<file path="src/rtl/shift_seq_arbiter.sv">
// Two-requester round-robin front end for a single shift-left-by-one datapath.
// Variable shifts of 0..N-1 are performed iteratively, one bit per clock.
module shift_seq_arbiter #(
    parameter int N  = 32,
    parameter int SW = $clog2(N)
) (
    input  logic          clk,
    input  logic          rst_n,
    input  logic          req0_valid,
    output logic          req0_ready,
    input  logic [N-1:0]  req0_a,
    input  logic [SW-1:0] req0_amt,
    input  logic          req1_valid,
    output logic          req1_ready,
    input  logic [N-1:0]  req1_a,
    input  logic [SW-1:0] req1_amt,
    output logic          res_valid,
    input  logic          res_ready,
    output logic          res_id,
    output logic [N-1:0]  res_b,
    output logic          busy
);

    typedef enum logic [1:0] {
        IDLE  = 2'd0,
        SHIFT = 2'd1,
        HOLD  = 2'd2
    } state_t;

    state_t        state_q, state_d;
    logic [N-1:0]  acc_q, acc_d;
    logic [SW-1:0] cnt_q, cnt_d;
    logic          id_q, id_d;
    logic          ptr_q, ptr_d;
    logic [N-1:0]  res_b_q, res_b_d;
    logic          res_id_q, res_id_d;

    logic [1:0]    valid_vec;
    logic [1:0]    ready_vec;
    logic          gnt_any;
    logic          gnt_id;
    logic [N-1:0]  sel_a;
    logic [SW-1:0] sel_amt;
    logic [N-1:0]  acc_shl;

    assign valid_vec = {req1_valid, req0_valid};
    assign gnt_any   = |valid_vec;
    // On contention the pointer decides; otherwise the sole valid requester wins.
    assign gnt_id    = (&valid_vec) ? ptr_q : req1_valid;
    assign sel_a     = gnt_id ? req1_a : req0_a;
    assign sel_amt   = gnt_id ? req1_amt : req0_amt;
    assign acc_shl   = {acc_q[N-2:0], 1'b0};

    // READY is gated by rst_n so it drops asynchronously while reset is held.
    for (genvar gi = 0; gi < 2; gi++) begin : g_ready
        assign ready_vec[gi] = rst_n && (state_q == IDLE) && valid_vec[gi]
                               && (gnt_id == 1'(gi));
    end

    assign req0_ready = ready_vec[0];
    assign req1_ready = ready_vec[1];
    assign res_valid  = (state_q == HOLD);
    assign busy       = (state_q != IDLE);
    assign res_b      = res_b_q;
    assign res_id     = res_id_q;

    always_comb begin
        state_d  = state_q;
        acc_d    = acc_q;
        cnt_d    = cnt_q;
        id_d     = id_q;
        ptr_d    = ptr_q;
        res_b_d  = res_b_q;
        res_id_d = res_id_q;
        case (state_q)
            IDLE: begin
                if (gnt_any) begin
                    acc_d = sel_a;
                    cnt_d = sel_amt;
                    id_d  = gnt_id;
                    ptr_d = ~gnt_id;
                    if (sel_amt == '0) begin
                        state_d  = HOLD;
                        res_b_d  = sel_a;
                        res_id_d = gnt_id;
                    end else begin
                        state_d = SHIFT;
                    end
                end
            end
            SHIFT: begin
                acc_d = acc_shl;
                cnt_d = cnt_q - SW'(1);
                // Result register is loaded on the way into HOLD so it stays put afterwards.
                if (cnt_q == SW'(1)) begin
                    state_d  = HOLD;
                    res_b_d  = acc_shl;
                    res_id_d = id_q;
                end
            end
            HOLD: begin
                if (res_ready) begin
                    state_d = IDLE;
                end
            end
            default: state_d = IDLE;
        endcase
    end

    always_ff @(posedge clk or negedge rst_n) begin
        if (!rst_n) begin
            state_q  <= IDLE;
            acc_q    <= '0;
            cnt_q    <= '0;
            id_q     <= 1'b0;
            ptr_q    <= 1'b0;
            res_b_q  <= '0;
            res_id_q <= 1'b0;
        end else begin
            state_q  <= state_d;
            acc_q    <= acc_d;
            cnt_q    <= cnt_d;
            id_q     <= id_d;
            ptr_q    <= ptr_d;
            res_b_q  <= res_b_d;
            res_id_q <= res_id_d;
        end
    end

endmodule

</file>
<file path="config.mk">
export PLATFORM = ihp-sg13g2
export DESIGN_NAME = shift_seq_arbiter
export DESIGN_NICKNAME = d
export VERILOG_FILES = /design/src/rtl/shift_seq_arbiter.sv
export SDC_FILE = /design/constraint.sdc
export NUM_CORES = 1
export LEC_CHECK = 0
export BUFFER_PORTS_ARGS = -buffer_cell sg13g2_buf_1
export CORE_ASPECT_RATIO = 0.6
export CORE_MARGIN = 18
export CORE_UTILIZATION = 53
export CTS_CLUSTER_DIAMETER = 150
export CTS_CLUSTER_SIZE = 7
export DETAILED_ROUTE_END_ITERATION = 10
export PLACE_DENSITY = 0.79
export REMOVE_ABC_BUFFERS = 1
export SETUP_SLACK_MARGIN = 0.5
export SYNTH_ARGS = -nofsm -noshare
export SYNTH_HDL_FRONTEND = slang
export SYNTH_SLANG_ARGS = --single-unit
</file>
<file path="constraint.sdc">
create_clock -name clk -period 1.5 [get_ports clk]
set_clock_uncertainty 0.05 [all_clocks]
set_input_delay 0.375 -clock clk [delete_from_list [all_inputs] [get_ports clk]]
set_output_delay 0.375 -clock clk [all_outputs]
set_load 0.02 [all_outputs]
</file>
# Word level (Yosys, flattened, before mapping)
# Index checks and enable logic that the tools add are counted.
[totals]
reg_bits = 73
inputBits = 79
output_inout_bits = 37
word_cells = 51
[op_classes]
addsub = 1
eq_ne = 7
muxes = 20
bitwise_logic = 1
reduce_logical = 15
[ops]
columns = ["op", "count"]
rows = [
  ["two-way mux 32 bit", 4],
  ["one-hot mux 32 bit (2 select lines)", 1],
  ["one-hot mux 31 bit (2 select lines)", 1],
  ["two-way mux 31 bit", 1],
  ["two-way mux 5 bit", 2],
  ["one-hot mux 5 bit (2 select lines)", 1],
  ["two-way mux 2 bit", 4],
  ["one-hot mux 2 bit (3 select lines)", 1],
  ["AND reduction 2 bit", 3],
  ["equality test 5 x 1 -> 1 bit (second input constant)", 1],
  ["logical AND 1 bit", 5],
  ["logical NOT 5 bit", 1],
  ["subtractor 5 x 1 -> 5 bit (second input constant)", 1],
  ["two-way mux 1 bit", 4],
  ["inequality test 2 x 1 -> 1 bit (second input constant)", 2],
  ["inequality test 2 bit (second input constant)", 2],
  ["AND reduction 4 bit", 1],
  ["nonzero test 2 bit", 2],
  ["AND reduction 3 bit", 1],
  ["equality test 2 x 1 -> 1 bit (second input constant)", 1],
  ["equality test 2 bit (second input constant)", 1],
  ["logical NOT 2 bit", 1],
  ["one-hot mux 1 bit (2 select lines)", 1],
  ["OR reduction 2 bit", 1],
  ["NOT 1 bit", 1],
]

# Logic depth before layout (Yosys ltp)
# Gate-level depths: netlist of run 1.
[depth]
word_depth = 7
depth_mapped = 8
depth_no_buf = 5

# Least setup slack after synthesis of run 1
# OpenSTA, ideal clock, no wires.
[synth_path]
path_kind = "input to output"
from = "input req0_valid"
to = "output req1_ready"
arrival_ps = 905
t_required_ps = 1075
setup_slack_ps = 170
cell_stages = 5
n_path_buf = 2
cell_sequence = "nand2b_2 and2_1 buf_4 buf_2 and3_1"
[synth_via]
elab_chain_cells = 3
[synth_lines]
columns = ["item", "line_no", "text"]
rows = [
  ["start, declared", "9", "input logic req0_valid,"],
  ["AND reduction 2 bit", "49", "assign gnt_id = (&valid_vec) ? ptr_q : req1_valid;"],
  ["two-way mux 1 bit", "49", ""],
  ["logical AND 1 bit", "57", "&& (gnt_id == 1'(gi));"],
  ["end, declared", "14", "output logic req1_ready,"],
]
# Every way passes these cells.

# Final worst setup path of run 1
[layout_path]
from = "register ptr_q"
to = "register ptr_q"
[layout_via]
elab_chain_cells = 2
[layout_lines]
columns = ["item", "line_no", "text"]
rows = [
  ["start, declared", "34", "logic ptr_q, ptr_d;"],
  ["start signal, assigned", "124", "ptr_q <= ptr_d;"],
  ["two-way mux 1 bit", "49", ""],
  ["NOT 1 bit", "81", "ptr_d = ~gnt_id;"],
]
# Every way passes these cells.
# A chain may end at the register's enable or synchronous reset.

==> results.tsv, run 1 <==
metric	value	unit
status	finished with violations	
failing checks	fanout limit, setup timing	
Req. time, crit path	1.61	ns
setup slack, reg-to-reg	-0.01	ns
largest net degree at the start of global routing	17	
first-pass GRT wire length	22000	um
Mapped Cells	285	
# Taps	0	
Slew HR	86.4	%
endpoint type of the worst setup path	register	
wirelength, routed	15400	um
FF-to-FF Start	ptr_q	
WHS Path Cells	3	
Pre-Repair DR Iteration Count	4	
Fillers	447	
CP Capture Point	ptr_q	
flops & latches, synth	73	
Metal3 WL	6910	um
gr ovfl total	0	
register area share after synthesis	52.4	%
library cells used by synthesis	27	
RSZ-0062 raised after global routing	true	
via density per instance	5.83	
Final Slew Violations	0	
Worst R2R End	ptr_q	
width of the die	182	um
Leak	279	nW
CP arrival	1.62	ns
I/O Buffers	115	
CTS tree	done	
pins over their fanout limit	1	
cts bufs inserted	17	
WL Metal2	7910	um
setup TNS	-0.0134	ns
vias in the first global route	3207	
DRC	0	
DR WL Metal4	567	um
Initial DRC Count	182	
GRT Overall Usage	8.60	%
Max-Cap Viols	0	
Fin. Hold Viols	0	
post-DP HPWL	10500	um
# rows	23	
Tmin final	1.51	ns
setup slack after layout	-0.0134	ns
core area	12700	um2
clk slew on worst S/H paths	0.03	ns
Finish-stage setup viols	1	
routed via count	3012	
placed cells	427	
nets	591	
depth of the CTS H-tree	4	
wire per inst	29.8	um
Root Buffer	buf_8	
cells on worst reg2reg path	16	
clk buf depth	2	
Cell Count, Final, Fillers Out	517	
die footprint	22600	um2
CP startpoint kind	register	
initial antenna violation count	0	
Synth Warn #	1	
Sink Count	73	
Hold Buf Count CTS	0	
Worst-Margin Slew	0.341	ns
Clock Latency Late Sink	0.29	ns
ant diodes	0	
post-route ant nets	0	
fin crit share	101	%
Cell Area, Synth	6820	um2
maximum VDD drop	9.13	mV
worst min path class	in -> reg	
Post-synth top flop	dfrbpq_1	
Syn-to-layout area delta	47.5	%
ratio of cells with drive above 1 in the final layout	27.7	%
largest fanout on the critical path	2	
total power	11.7	mW
Die Height	124	um
# IOs	116	
Avg Cell Area, Syn	23.9	um2
Worst Setup Path Type	reg -> reg	
Initial Utilization	53.7	%
PD cells	1160	nW/um2
Crit. Startpoint	ptr_q	
GP Congestion	0.536	
fmax	661	MHz
[sequential cells by signal, indices dropped and copies added (netlist names)]
signal,count
id_q,1
res_b,32
res_id,1
ptr_q,1
acc_q,31
cnt_q,5
state_q,2
[Yosys cell counts (2+ instances only)]
cell	n	area, um2
buf_1	6	43.5
nor4_1	3	32.7
inv_1	4	21.8
nor2_1	8	58.1
a221oi_1	2	29.0
buf_8	2	47.2
o21ai_1	11	99.8
nand2_1	11	79.8
buf_4	4	58.1
nand2b_1	7	63.5
a22oi_1	2	21.7
buf_2	3	27.2
nor2b_1	2	18.1
mux2_1	129	2340
a21oi_1	4	36.3
buf_16	3	136
nor3_1	2	18.1
dfrbpq_1	73	3580
[worst max-delay path, stage by stage (launching register included)]
cell and delay (ns):
dfrbpq_1 0.18, buf_1 0.07, buf_1 0.07, buf_1 0.09, buf_1 0.10, buf_1 0.08
buf_1 0.08, buf_1 0.08, buf_1 0.06, buf_1 0.06, buf_1 0.06, buf_1 0.07
buf_1 0.06, buf_1 0.07, buf_1 0.08, o21ai_1 0.06, o21ai_1 0.04
[timing repair]
| item | 4_1_cts | 5_1_grt |
|---|---|---|
| endpoints found under the setup margin | 140 | 142 |
| gates resized for setup | 128 | 24 |
| setup buffers | 28 | 38 |
| pin swaps | 5 | 10 |
[layout make-up]
type                    count  area [um2]  area share, %
repair buffers            226        2660           26.4
clock buffers              17         749           7.45
inverters                   4        23.6          0.234
clock inverters             7        38.1          0.379
multi-input cells         190        2950           29.3
flip-flops and latches     73        3640           36.2
[logic make-up (layout without fill, tap and decap cells)]
group                  count (synthesis)  count (layout)  share of synthesized area (%)
buffers and inverters                 22             254                           4.90
AOI/OAI and AO/OA                     20              20                           2.93
muxes                                129             129                           34.3
and+or+nand+nor                       41              41                           5.40
DFF                                   73              73                           52.4
[routing by layer]
metal / GRT usage, % / part of all wire (%) / vias to the layer above
Metal1: - / - / 1547
Metal2: 20.1 / 51 / 1388
Metal3: 14.7 / 45 / 77
Metal4: 0.221 / 3.7 / 0
Metal5: 0 / 0 / -
[placed cells by master (no fill, tap or decap)]
master and instances:
a21o_1 1, a21oi_1 2, a21oi_2 2, a221oi_1 2, a22oi_1 2, and2_1 1
and3_1 1, and4_1 1, buf_1 145, buf_16 22, buf_2 30, buf_8 46
dfrbpq_1 39, dfrbpq_2 34, inv_1 10, inv_2 1, mux2_1 129, nand2_1 8
nand2_2 3, nand2b_1 7, nand2b_2 1, nand3b_1 1, nand4_1 1, nor2_1 6
nor2_2 2, nor2b_1 1, nor2b_2 1, nor3_1 2, nor4_1 2, nor4_2 1
o21ai_1 11, or2_1 1, or4_1 1
[worst min path at each step]
stage,slack [ns],endpoint,from
after floorplan,0.22,ptr_q,ptr_q
after global placement,0.23,ptr_q,ptr_q
after detailed placement,0.24,ptr_q,ptr_q
after CTS,0.22,state_q[1],res_ready
after global routing,0.24,state_q[1],res_ready
final,0.24,state_q[1],res_ready
[where the power goes]
| group | internal [mW] | total [mW] | switching [mW] |
|---|---|---|---|
| combinational | 3.06 | 4.79 | 1.73 |
| clock | 1.61 | 2.27 | 0.658 |
| sequential | 4.16 | 4.63 | 0.465 |
| total | 8.83 | 11.7 | 2.85 |
[per-stage QoR]
step                      hold WS (ns)  worst slack (ns)  cell area, um2  utilization, %
after floorplan                  0.217             -1.57            6510               -
after global placement           0.227           -0.0144            7810            61.6
after detailed placement         0.238           -0.0354            7810            61.6
after CTS                        0.216             0.101            9660            76.1
after global routing             0.241            -0.125           10100            79.3
final                            0.245           -0.0134           10100            79.3
No activity file was read; power rests on OpenSTA's default activity.
==> run 2, diff against run 1 <==
Settings changed: CORE_UTILIZATION 53 to 54, CTS_BUF_LIST set to sg13g2_buf_8, PLACE_DENSITY 0.79 to 0.8.
==> results.tsv, run 2 (synthesis results as in run 1) <==
metric	value	unit	change
max reg flops	32		unchanged
Int Pwr	7.44	mW	-16%
Hold Buf Count CTS	0		unchanged
CP dominant cell by count	buf_1		
cts bufs inserted	17		unchanged
GRT Overall Usage	8.42	%	-0.18 points
placed cells	429		+0.47%
PD cells	1100	nW/um2	-5.6%
family with the most delay on the worst path	simple AND/OR/NAND/NOR gates		
clk buf depth	2		unchanged
status	finished with violations		
Initial Utilization	56.8	%	+3.0 points
Die Height	123	um	-0.66%
GP Congestion	0.534		-0.41%
DRC	0		unchanged
Worst-Margin Slew	0.346	ns	+0.00558 ns
routed via count	2878		-4.4%
setup slack, reg-to-reg	0.15	ns	+0.16 ns
CP arrival	0.93	ns	-0.69 ns
largest fanout on the critical path	3		+1
Syn-to-layout area delta	34.2	%	
clk slew on worst S/H paths	0.03	ns	about the same
wire per inst	30.4	um	+2.0%
Fin. Hold Viols	0		unchanged
Clock Latency Late Sink	0.22	ns	-0.07 ns
ratio of cells with drive above 1 in the final layout	20.5	%	-7.2 points
fin crit share	90.5	%	-10 points
Worst Setup Path Type	in -> out		
# IOs	116		unchanged
vias in the first global route	3162		-1.4%
CP Cell Sequence	buf_1 -> nand2b_2 -> buf_1 -> nand2_1 -> and4_1 -> buf_8		
pins over their fanout limit	1		unchanged
Slew HR	86.2	%	-0.22 points
Cell Count, Final, Fillers Out	483		-6.6%
Sink Count	73		unchanged
# Taps	0		unchanged
# rows	22		-4.3%
switching pwr	2.60	mW	-8.9%
post-DP HPWL	10900	um	+3.2%
ant diodes	0		unchanged
Fillers	444		-0.67%
Reg power frac	44.6	%	+5.0 points
post-route ant nets	0		unchanged
gr ovfl total	0		unchanged
most frequent cells in the layout	129 x mux2_1, 125 x buf_1, 69 x dfrbpq_1		
nets	557		-5.8%
core area	12000	um2	-5.3%
Finish-stage setup viols	0		-1
Final Slew Violations	0		unchanged
fmax	736	MHz	+11%
failing checks	fanout limit		
CTS tree	done		
Max-Cap Viols	0		unchanged
most common cell after layout, fill and taps aside	mux2_1		
Sw Ratio	25.9	%	+1.5 points
Root Buffer	buf_8		
Leak	270	nW	-3.2%
pre-CTS WS	-0.0341	ns	+0.00133 ns
worst hold slack	0.262	ns	+0.0176 ns
first-pass GRT wire length	21200	um	-3.3%
RSZ-0062 raised after global routing	true		
I/O Buffers	115		unchanged
depth of the CTS H-tree	4		unchanged
CP startpoint kind	input pin		
setup slack after layout	0.142	ns	+0.155 ns
Req. time, crit path	1.07	ns	-0.54 ns
worst min path class	reg -> reg		
endpoint type of the worst setup path	output pin		
wirelength, routed	14700	um	-4.7%
via density per instance	5.96		+2.3%
width of the die	181	um	-0.75%
Tmin final	1.36	ns	-0.155 ns
Worst path slowest cell	and4_1		
die footprint	22300	um2	-1.4%
initial antenna violation count	0		unchanged
Pre-Repair DR Iteration Count	5		+1
largest net degree at the start of global routing	17		unchanged
clock share of power	13.5	%	-5.9 points
Comb pwr share	41.8	%	+0.8 points
Initial DRC Count	93		-49%
largest stage delay on the critical path	0.16	ns	-0.02 ns
maximum VDD drop	7.11	mV	-22%
Worst Path Buf+Inv	3		-11
## run 2: changes by cell type in the layout (fill, tap and decap cells not counted), moves of 4 or more
cell and delta:
buf_1 -20, buf_16 -13, buf_2 +4, buf_4 +4, buf_8 -9, dfrbpq_1 +30
dfrbpq_2 -30
## run 2: through the flow
step                cell area [um2]  TNS, ns  util, %  power (mW)
finish                         9150        0     76.1        10.0
global route                   9150        0     76.1        10.5
CTS                            8750        0     72.8        9.67
detailed placement             7820   -0.175     65.1        7.96
global placement               7820        0     65.1        7.83
floorplan                      6510   -71.67        -        7.04
## run 2: timing repair
item                                    4_1_cts  5_1_grt
hold endpoints to repair                      0        0
gates resized for setup                      50       44
setup buffers                                15       15
pin swaps                                     6        5
endpoints found under the setup margin      114      139
## run 2: path summary, 6_finish.rpt
check	from	endpoint	cells past startpoint
setup / recovery	req0_valid	req0_ready	6
setup reg to reg	ptr_q	res_b[12]	9
hold / removal	res_b[26]	res_b[26]	1
max in group asynchronous	rst_n	res_b[8]	4
min in group asynchronous	rst_n	acc_q[5]	2
hold reg to reg	res_b[26]	res_b[26]	1
## run 2: layer usage
metal   vias to the layer above  routed length [um]  global-route usage (%)
Metal1                     1487                   -                       -
Metal2                     1330                7390                    19.2
Metal3                       61                7020                    15.0
Metal4                        0                 257                       0
Metal5                        -                   0                       0
## run 2: area by class of cell
class	instances	area [um2]	share of cell area, %
clock buffers	17	401	4.38
clock inverters	7	38.1	0.417
flip-flops and latches	73	3580	39.2
repair buffers	192	2150	23.5
multi-input cells	190	2950	32.2
inverters	4	23.6	0.258
## run 2: power by group through the flow
stage	Combinational (mW)	Clock (mW)	Sequential [mW]
floorplan	2.45	0	4.59
global placement	3.37	0	4.46
detailed placement	3.50	0	4.46
CTS	3.84	1.37	4.46
global route	4.47	1.45	4.56
finish	4.20	1.36	4.48
